==> src/rtl/multi_cycle_control_if.sv <==
// Memory handshake between the multi-cycle controller and its memory port.
// Handshake: the controller holds mem_req_o/mem_we_o/IorD_o steady until the memory raises mem_ready_i, which completes the access in that same cycle.
interface multi_cycle_control_if;
  logic mem_req_o;
  logic mem_we_o;
  logic IorD_o;
  logic mem_ready_i;

  modport master (
    output mem_req_o,
    output mem_we_o,
    output IorD_o,
    input  mem_ready_i
  );

  modport slave (
    input  mem_req_o,
    input  mem_we_o,
    input  IorD_o,
    output mem_ready_i
  );
endinterface

==> src/rtl/multi_cycle_control.sv <==
// Multi-cycle RV-subset controller: IDLE/FETCH/DECODE/EXEC/MEM/WB sequencer
// driving datapath strobes, with a retired-instruction counter.
module multi_cycle_control #(
  parameter int INSTRET_W = 32
) (
  input  logic                 clk_i,
  input  logic                 rst_i,
  input  logic                 start_i,
  input  logic [6:0]           opcode_i,
  input  logic                 zero_i,
  multi_cycle_control_if.master mem,
  output logic                 IRWrite_o,
  output logic                 PCWrite_o,
  output logic                 RegWrite_o,
  output logic                 MemtoReg_o,
  output logic                 ALUSrc_o,
  output logic                 PCSrc_o,
  output logic [1:0]           ALUOp_o,
  output logic                 busy_o,
  output logic                 illegal_o,
  output logic [2:0]           state_o,
  output logic [INSTRET_W-1:0] instret_o
);

  localparam logic [2:0] S_IDLE   = 3'd0;
  localparam logic [2:0] S_FETCH  = 3'd1;
  localparam logic [2:0] S_DECODE = 3'd2;
  localparam logic [2:0] S_EXEC   = 3'd3;
  localparam logic [2:0] S_MEM    = 3'd4;
  localparam logic [2:0] S_WB     = 3'd5;

  localparam logic [6:0] OP_R   = 7'b0110011;
  localparam logic [6:0] OP_I   = 7'b0010011;
  localparam logic [6:0] OP_LW  = 7'b0000011;
  localparam logic [6:0] OP_SW  = 7'b0100011;
  localparam logic [6:0] OP_BEQ = 7'b1100011;

  logic [2:0]           state;
  logic [2:0]           state_next;
  logic [2:0]           after_retire;
  logic                 retire;
  logic [INSTRET_W-1:0] instret;

  logic is_r, is_i, is_lw, is_sw, is_beq, is_legal;

  assign is_r     = (opcode_i == OP_R);
  assign is_i     = (opcode_i == OP_I);
  assign is_lw    = (opcode_i == OP_LW);
  assign is_sw    = (opcode_i == OP_SW);
  assign is_beq   = (opcode_i == OP_BEQ);
  assign is_legal = is_r | is_i | is_lw | is_sw | is_beq;

  // Shared exit for every retire point and for an illegal decode.
  assign after_retire = start_i ? S_FETCH : S_IDLE;

  always_ff @(posedge clk_i) begin
    if (rst_i) state <= S_IDLE;
    else       state <= state_next;
  end

  always_ff @(posedge clk_i) begin
    if (rst_i)       instret <= '0;
    else if (retire) instret <= instret + {{(INSTRET_W-1){1'b0}}, 1'b1};
  end

  always_comb begin
    state_next = state;
    retire     = 1'b0;
    case (state)
      S_IDLE:   state_next = start_i ? S_FETCH : S_IDLE;
      S_FETCH:  if (mem.mem_ready_i) state_next = S_DECODE;
      S_DECODE: state_next = is_legal ? S_EXEC : after_retire;
      S_EXEC: begin
        if (is_r || is_i)        state_next = S_WB;
        else if (is_lw || is_sw) state_next = S_MEM;
        else if (is_beq) begin
          retire     = 1'b1;
          state_next = after_retire;
        end else                 state_next = after_retire;
      end
      S_MEM: begin
        if (mem.mem_ready_i) begin
          if (is_sw) begin
            retire     = 1'b1;
            state_next = after_retire;
          end else     state_next = S_WB;
        end
      end
      S_WB: begin
        retire     = 1'b1;
        state_next = after_retire;
      end
      default:  state_next = S_IDLE;
    endcase
  end

  always_comb begin
    mem.mem_req_o = 1'b0;
    mem.mem_we_o  = 1'b0;
    mem.IorD_o    = 1'b0;
    IRWrite_o     = 1'b0;
    PCWrite_o     = 1'b0;
    RegWrite_o    = 1'b0;
    MemtoReg_o    = 1'b0;
    ALUSrc_o      = 1'b0;
    PCSrc_o       = 1'b0;
    ALUOp_o       = 2'b00;
    illegal_o     = 1'b0;
    case (state)
      S_FETCH: begin
        mem.mem_req_o = 1'b1;
        IRWrite_o     = mem.mem_ready_i;
        PCWrite_o     = mem.mem_ready_i;
      end
      S_DECODE: illegal_o = ~is_legal;
      S_EXEC: begin
        if (is_r) begin
          ALUOp_o = 2'b10;
        end else if (is_i) begin
          ALUSrc_o = 1'b1;
          ALUOp_o  = 2'b11;
        end else if (is_lw || is_sw) begin
          ALUSrc_o = 1'b1;
        end else if (is_beq) begin
          ALUOp_o   = 2'b01;
          PCSrc_o   = 1'b1;
          PCWrite_o = zero_i;
        end
      end
      S_MEM: begin
        mem.mem_req_o = 1'b1;
        mem.IorD_o    = 1'b1;
        mem.mem_we_o  = is_sw;
      end
      S_WB: begin
        RegWrite_o = 1'b1;
        MemtoReg_o = is_lw;
      end
      default: ;
    endcase
  end

  assign busy_o    = (state != S_IDLE);
  assign state_o   = state;
  assign instret_o = instret;

endmodule

==> src/flat_wrapper.sv <==
// flat-port wrapper written by rule: the top's interface ports become plain ports
module multi_cycle_control_flat 
#(
  parameter int INSTRET_W = 32
)
  (clk_i, rst_i, start_i, opcode_i, zero_i, IRWrite_o, PCWrite_o, RegWrite_o, MemtoReg_o, ALUSrc_o, PCSrc_o, ALUOp_o, busy_o, illegal_o, state_o, instret_o, mem_mem_req_o, mem_mem_we_o, mem_IorD_o, mem_mem_ready_i);
  multi_cycle_control_if mem_i ();
  input  logic clk_i;
  input  logic rst_i;
  input  logic start_i;
  input  logic [6:0] opcode_i;
  input  logic zero_i;
  output logic IRWrite_o;
  output logic PCWrite_o;
  output logic RegWrite_o;
  output logic MemtoReg_o;
  output logic ALUSrc_o;
  output logic PCSrc_o;
  output logic [1:0] ALUOp_o;
  output logic busy_o;
  output logic illegal_o;
  output logic [2:0] state_o;
  output logic [INSTRET_W-1:0] instret_o;
  output wire logic [$bits(mem_i.mem_req_o)-1:0] mem_mem_req_o;
  output wire logic [$bits(mem_i.mem_we_o)-1:0] mem_mem_we_o;
  output wire logic [$bits(mem_i.IorD_o)-1:0] mem_IorD_o;
  input wire logic [$bits(mem_i.mem_ready_i)-1:0] mem_mem_ready_i;
  assign mem_mem_req_o = mem_i.mem_req_o;
  assign mem_mem_we_o = mem_i.mem_we_o;
  assign mem_IorD_o = mem_i.IorD_o;
  assign mem_i.mem_ready_i = mem_mem_ready_i;
  multi_cycle_control #(.INSTRET_W(INSTRET_W)) u_core (.clk_i(clk_i), .rst_i(rst_i), .start_i(start_i), .opcode_i(opcode_i), .zero_i(zero_i), .mem(mem_i), .IRWrite_o(IRWrite_o), .PCWrite_o(PCWrite_o), .RegWrite_o(RegWrite_o), .MemtoReg_o(MemtoReg_o), .ALUSrc_o(ALUSrc_o), .PCSrc_o(PCSrc_o), .ALUOp_o(ALUOp_o), .busy_o(busy_o), .illegal_o(illegal_o), .state_o(state_o), .instret_o(instret_o));
endmodule
==> config.mk <==
export PLATFORM = asap7
export DESIGN_NAME = multi_cycle_control_flat
export DESIGN_NICKNAME = d
export VERILOG_FILES = /design/src/rtl/multi_cycle_control_if.sv /design/src/rtl/multi_cycle_control.sv /design/src/flat_wrapper.sv
export SDC_FILE = /design/constraint.sdc
export NUM_CORES = 1
export LEC_CHECK = 0
export BUFFER_PORTS_ARGS = -buffer_cell BUFx2_ASAP7_75t_R
export CAP_MARGIN = 20
export CORE_UTILIZATION = 55
export CORNER = TC
export CTS_CLUSTER_DIAMETER = 10
export CTS_CLUSTER_SIZE = 40
export DETAILED_ROUTE_END_ITERATION = 10
export GPL_TIMING_DRIVEN = 0
export HOLD_SLACK_MARGIN = 10.0
export PLACE_DENSITY = 0.82
export SLEW_MARGIN = 15
export SYNTH_ARGS = -nofsm -noshare
export SYNTH_HDL_FRONTEND = slang
export SYNTH_SLANG_ARGS = --single-unit
export TNS_END_PERCENT = 20
==> constraint.sdc <==
# times in ps, capacitances in fF
create_clock -name clk_i -period 480 [get_ports clk_i]
set_input_delay 144 -clock clk_i [delete_from_list [all_inputs] [get_ports clk_i]]
set_output_delay 144 -clock clk_i [all_outputs]
set_load 0.5 [all_outputs]
-- After elaboration in Yosys (flattened, before gate mapping)
Cells that the tools add are included.
- reductions and logical operators: 7
- mux-type cells: 38
- equality and inequality tests: 12
- bitwise logic cells: 5
- div/mod/pow operators: 0
- add/subtract/negate cells: 1
- multipliers: 0
- shift operators: 0
- magnitude comparators: 0
- operators by type and width (operator ; count):
    $add 32x1->32 const B ; 1
    $mux 1 ; 25
    $mux 3 ; 6
    $pmux 3 s5 ; 1
    $eq 7x6->1 const B ; 2
    $mux 2 ; 4
    $eq 7x2->1 const B ; 1
    $eq 7x5->1 const B ; 1
    $eq 7x7->1 const B ; 1
    $eq 3x2->1 const B ; 2
    $eq 3x3->1 const B ; 2
    $ne 2x2->1 const B ; 2
    $or 1x1->1 ; 4
    $reduce_or 2->1 ; 2
    $eq 3x1->1 const B ; 1
    $logic_not 3->1 ; 1
    $pmux 1 s3 ; 1
    $reduce_bool 3->1 ; 1
    $logic_or 1x1->1 ; 2
    $pmux 1 s2 ; 1
    $reduce_and 2->1 ; 1
    $not 1->1 ; 1
- memory bits (writable): 0
- memories kept: 0
- bits of input ports: 12
- output and inout bits: 48
- bits in read-only memories: 0
- latch bits: 0
- bits in registers: 35
- logic and storage cells: 65

-- Longest topological paths before layout
- word-level depth: 7
- gate-level depth with buffers: 9
- gate-level depth less buffers: 7

-- Least setup slack after synthesis
No wires, ideal clock.
- kind: input to output
- start point: in opcode_i[1]
- end point: out ALUSrc_o
- cell stages on the path: 5
- data arrival time: 260.2 ps
- required time: 336.0 ps
- path slack: 75.8 ps
- buffers on the path: 0
- path through: AND2x2 AND2x2 NAND2x1 OR4x1 AOI21x1
- word-level cells in the longest chain between the ends: 6
- elaborated cells between the ends (all ways): 9
- those cells by class: eq/ne: 4; mux: 4; reduce/logical: 1
- ends and longest elaborated chain (element ; line ; RTL):
    start: declaration ; flat_wrapper.sv:11 ; input logic [6:0] opcode_i;
    $eq 7x2->1 or $eq 7x6->1 (tied branches) ; multi_cycle_control.sv:48, multi_cycle_control.sv:49 ;
    $logic_or 1x1->1 ; multi_cycle_control.sv:122 ; end else if (is_lw || is_sw) begin
    $mux 1 ; multi_cycle_control.sv:122 ;
    $mux 1 ; multi_cycle_control.sv:119 ; end else if (is_i) begin
    $mux 1 (*) ; multi_cycle_control.sv:117 ; if (is_r) begin
    $mux 1 (*) ; multi_cycle_control.sv:109 ; case (state)
    end: declaration ; flat_wrapper.sv:17 ; output logic ALUSrc_o;
Every way passes the cells marked *; elsewhere a longest branch is shown, timed or not.

-- Worst setup path in the final report
- start point: in opcode_i[2]
- end point: out ALUSrc_o
The elaborated chain is that of the path after synthesis.

==> impl_metrics.sql <==
INSERT INTO impl_metrics (metric_group, metric, value, unit) VALUES
('clocking', 'number_of_buffers_added_by_the_clock_tree_synthesis_step', '5', ''),
('die', 'floorplan.initialDensity', '56.28', '%'),
('timing', 'setup-tns-final', '0', 'ps'),
('clocking', 'cts.path.max_buffers', '2', ''),
('drt', 'detail_route.first_pass.iterations', '3', ''),
('clocking', 'cts_resized', '0', ''),
('die', 'fp-row-count', '28', ''),
('global_route', 'via_count_of_the_first_global_routing_pass', '2691', ''),
('yosys', 'ys.flop_type', 'DFFHQNx1_ASAP7_75t_R', ''),
('yosys', 'synth-seq-cells', '35', ''),
('drt', 'via_per_inst', '6.769', ''),
('final_layout', 'fillerInstances', '359', ''),
('worst_setup_path', 'cp_slowest_cell', 'OR4x1_ASAP7_75t_R', ''),
('final_layout', 'layout-drive-gt1-share', '40.63', '%'),
('timing', 'worst-slew-pin-transition', '68.96', 'ps'),
('timing', 'fmax', '2247', 'MHz'),
('yosys', 'synth_async_sr_flop_share', '0', '%'),
('clocking', 'cts_tree', 'built', ''),
('clocking', 'postCtsSetupBuffers', '0', ''),
('yosys', 'synth.most_common_cell', 'INVx1_ASAP7_75t_R', ''),
('drt', 'detailroute.via_count', '2728', ''),
('worst_setup_path', 'crit-reg2reg-capture', 'u_core.instret_o[29]', ''),
('yosys', 'netlist-cell-type-count', '27', ''),
('yosys', 'synth_top_cell_by_area', 'DFFHQNx1_ASAP7_75t_R', ''),
('clocking', 'clock-sinks', '35', ''),
('drt', 'drt-total-wl', '693', 'um'),
('power', 'power-per-cell-area', '3834', 'mW/mm2'),
('global_route', 'maximum_number_of_pins_on_one_net_before_global_route_repair', '11', ''),
('worst_setup_path', 'worst-path-buf-inv', '2', ''),
('clocking', 'insertion_delay', '53', 'ps'),
('placed_design', 'place_area', '38.26', 'um2'),
('power', 'ir_worst_vdd', '1.072', 'mV'),
('yosys', 'synth_warnings', '1', ''),
('drt', 'post-route-drc-count', '0', ''),
('clocking', 'post_cts_hold_buffer_count', '0', ''),
('worst_setup_path', 'setup.worst_path.start_class', 'primary input', ''),
('final_layout', 'layout.nets', '359', ''),
('yosys', 'post-synth-top-area-fraction', '31.50', '%'),
('timing', 'period_share', '92.74', '%'),
('worst_setup_path', 'ff2ff_setup_slack', '132', 'ps'),
('yosys', 'synth_sequential_area_ratio', '31.50', '%'),
('final_layout', 'area.growth.synth_to_final', '20.21', '%'),
('clocking', 'cts-htree-levels', '2', ''),
('worst_setup_path', 'critical_path.most_common_cell', 'BUFx2_ASAP7_75t_R', ''),
('drt', 'route.antenna.remaining_nets', '0', ''),
('drt', 'first_iter_violations', '23', ''),
('final_layout', 'n_antenna_cell', '0', ''),
('timing', 'timing.final.setup_violations', '0', ''),
('clocking', 'cts.clk_slew.worst_paths', '34', 'ps'),
('worst_setup_path', 'worst_reg2reg_startpoint', 'u_core.state_o[0]', ''),
('worst_setup_path', 'cp_cell_sequence', 'BUFx2 > NOR2x1 > AND2x2 > NAND2x1 > OR4x1 > AOI21x1 > BUFx2', ''),
('timing', 'grt_setup_unrepaired', 'no', ''),
('drt', 'route.detailed.wl_per_inst', '1.720', 'um'),
('die', 'pin_count', '60', ''),
('worst_setup_path', 'path_type_of_the_worst_setup_path', 'in2out', ''),
('clocking', 'root_buf_cell', 'BUFx2_ASAP7_75t_R', ''),
('status', 'run_status', 'finished, final reports clean', ''),
('yosys', 'mapped_avg_cell_area', '0.1149', 'um2'),
('yosys', 'synthesis.nets', '294', ''),
('placed_design', 'dp.final_hpwl', '533.3', 'um'),
('timing', 'time_the_final_worst_path_needs_with_i_o_delays_and_setup', '445.1', 'ps'),
('global_route', 'grt_first_pass_wirelength', '1.153', 'mm'),
('global_route', 'overall_global_routing_usage', '9.597', '%'),
('yosys', 'syn-instance-count', '282', ''),
('yosys', 'syn_area', '32.40', 'um2'),
('timing', 'timing_hold_violations_final', '0', ''),
('worst_setup_path', 'timing.critical_path.to', 'ALUSrc_o', ''),
('worst_setup_path', 'arrival_time_at_the_worst_endpoint', '301', 'ps'),
('worst_setup_path', 'timing.critical_path.slowest_cell_delay', '48', 'ps'),
('worst_setup_path', 'crit_path_start', 'opcode_i[2]', ''),
('power', 'power_leakage', '38.91', 'nW');
placed cells by master (no fill, tap or decap):
| cell | instances |
|---|---|
| AND2x2_ASAP7_75t_R | 13 |
| AND3x1_ASAP7_75t_R | 21 |
| AND4x1_ASAP7_75t_R | 1 |
| AND5x1_ASAP7_75t_R | 2 |
| AO21x1_ASAP7_75t_R | 12 |
| AO32x1_ASAP7_75t_R | 1 |
| AOI21x1_ASAP7_75t_R | 9 |
| BUFx10_ASAP7_75t_R | 1 |
| BUFx2_ASAP7_75t_R | 74 |
| BUFx3_ASAP7_75t_R | 1 |
| BUFx4f_ASAP7_75t_R | 3 |
| BUFx6f_ASAP7_75t_R | 1 |
| DFFHQNx1_ASAP7_75t_R | 35 |
| INVx1_ASAP7_75t_R | 43 |
| INVx2_ASAP7_75t_R | 2 |
| INVx3_ASAP7_75t_R | 2 |
| NAND2x1_ASAP7_75t_R | 3 |
| NOR2x1_ASAP7_75t_R | 15 |
| NOR2x2_ASAP7_75t_R | 1 |
| NOR3x1_ASAP7_75t_R | 4 |
| OA211x2_ASAP7_75t_R | 9 |
| OA21x2_ASAP7_75t_R | 19 |
| OAI21x1_ASAP7_75t_R | 12 |
| OR2x2_ASAP7_75t_R | 8 |
| OR3x1_ASAP7_75t_R | 21 |
| OR4x1_ASAP7_75t_R | 21 |
| OR5x1_ASAP7_75t_R | 6 |
| XNOR2x2_ASAP7_75t_R | 7 |
area by class of cell:
class	instances	area (um2)	area share, %
Inverter	47	2.143	5.504
Sequential cell	35	10.21	26.21
Timing Repair Buffer	58	4.228	10.86
Tap cell	56	1.633	4.193
Clock buffer	7	0.6853	1.760
Multi-Input combinational cell	185	18.78	48.22
Buffer	15	1.268	3.257
where the power goes:
group / total, mW / internal, mW / switching, mW
Combinational: 0.0104 / 0.00507 / 0.00534
Sequential: 0.0866 / 0.0859 / 0.000647
Clock: 0.0523 / 0.0231 / 0.0292
Total: 0.149 / 0.114 / 0.0352
worst reg2reg max path: stages, from the launching register on:
cell                  delay (ps)
DFFHQNx1_ASAP7_75t_R          79
INVx3_ASAP7_75t_R             22
OR3x1_ASAP7_75t_R             46
INVx2_ASAP7_75t_R             17
AND3x1_ASAP7_75t_R            26
BUFx3_ASAP7_75t_R             28
NOR2x2_ASAP7_75t_R            29
BUFx4f_ASAP7_75t_R            34
OR4x1_ASAP7_75t_R             42
AOI21x1_ASAP7_75t_R           13
state kept, by name, summed over array words and instances, names as in the netlist:
| name | cells |
|---|---|
| u_core.state_o | 3 |
| u_core.instret_o | 32 |
logic make-up (layout without fill, tap and decap cells):
| logic type | count (synthesis) | after routing | share of synthesized area, % |
|---|---|---|---|
| AO/OA/AOI/OAI | 62 | 62 | 20.39 |
| XOR/XNOR | 7 | 7 | 3.465 |
| buffers and inverters | 62 | 127 | 10.53 |
| flip-flops | 35 | 35 | 31.50 |
| AND/OR/NAND/NOR | 116 | 116 | 34.11 |
metrics by stage:
| step | utilization, % | total power [mW] | hold slack, ps | worst slack [ps] | std cells |
|---|---|---|---|---|---|
| final | 67.65 | 0.1493 | 69.67 | 34.87 | 403 |
| after global routing | 67.65 | 0.1523 | 73.05 | 28.13 | 403 |
| after global placement | 66.46 | 0.1008 | 69.75 | 34.66 | 396 |
| after CTS | 67.65 | 0.1490 | 69.96 | 34.81 | 403 |
| after floorplan | - | 0.09672 | 67.18 | 75.80 | 282 |
| after detailed placement | 66.46 | 0.1009 | 71.09 | 35.01 | 396 |
how the worst min path moves through the flow:
stage                           end  cells after the start  slack (ps)                 start
6_report       u_core.instret_o[31]                      2          70  u_core.instret_o[31]
2_1_floorplan  u_core.instret_o[31]                      2          67  u_core.instret_o[31]
4_1_cts        u_core.instret_o[31]                      2          70  u_core.instret_o[31]
5_1_grt        u_core.instret_o[31]                      2          73  u_core.instret_o[31]
3_3_place_gp   u_core.instret_o[31]                      2          70  u_core.instret_o[31]
3_5_place_dp   u_core.instret_o[31]                      2          71  u_core.instret_o[31]
per-layer routing:
| layer | track usage (%) | up-vias | wire, um |
|---|---|---|---|
| M2 | 21.02 | 1412 | 262 |
| M4 | 4.099 | 33 | 78 |
| M1 | - | 1099 | - |
| M5 | 2.536 | 0 | 29 |
| M3 | 19.03 | 184 | 323 |
| M7 | 0 | - | 0 |
| M6 | 0 | 0 | 0 |
Note: power is estimated with default switching activity, not from simulation.
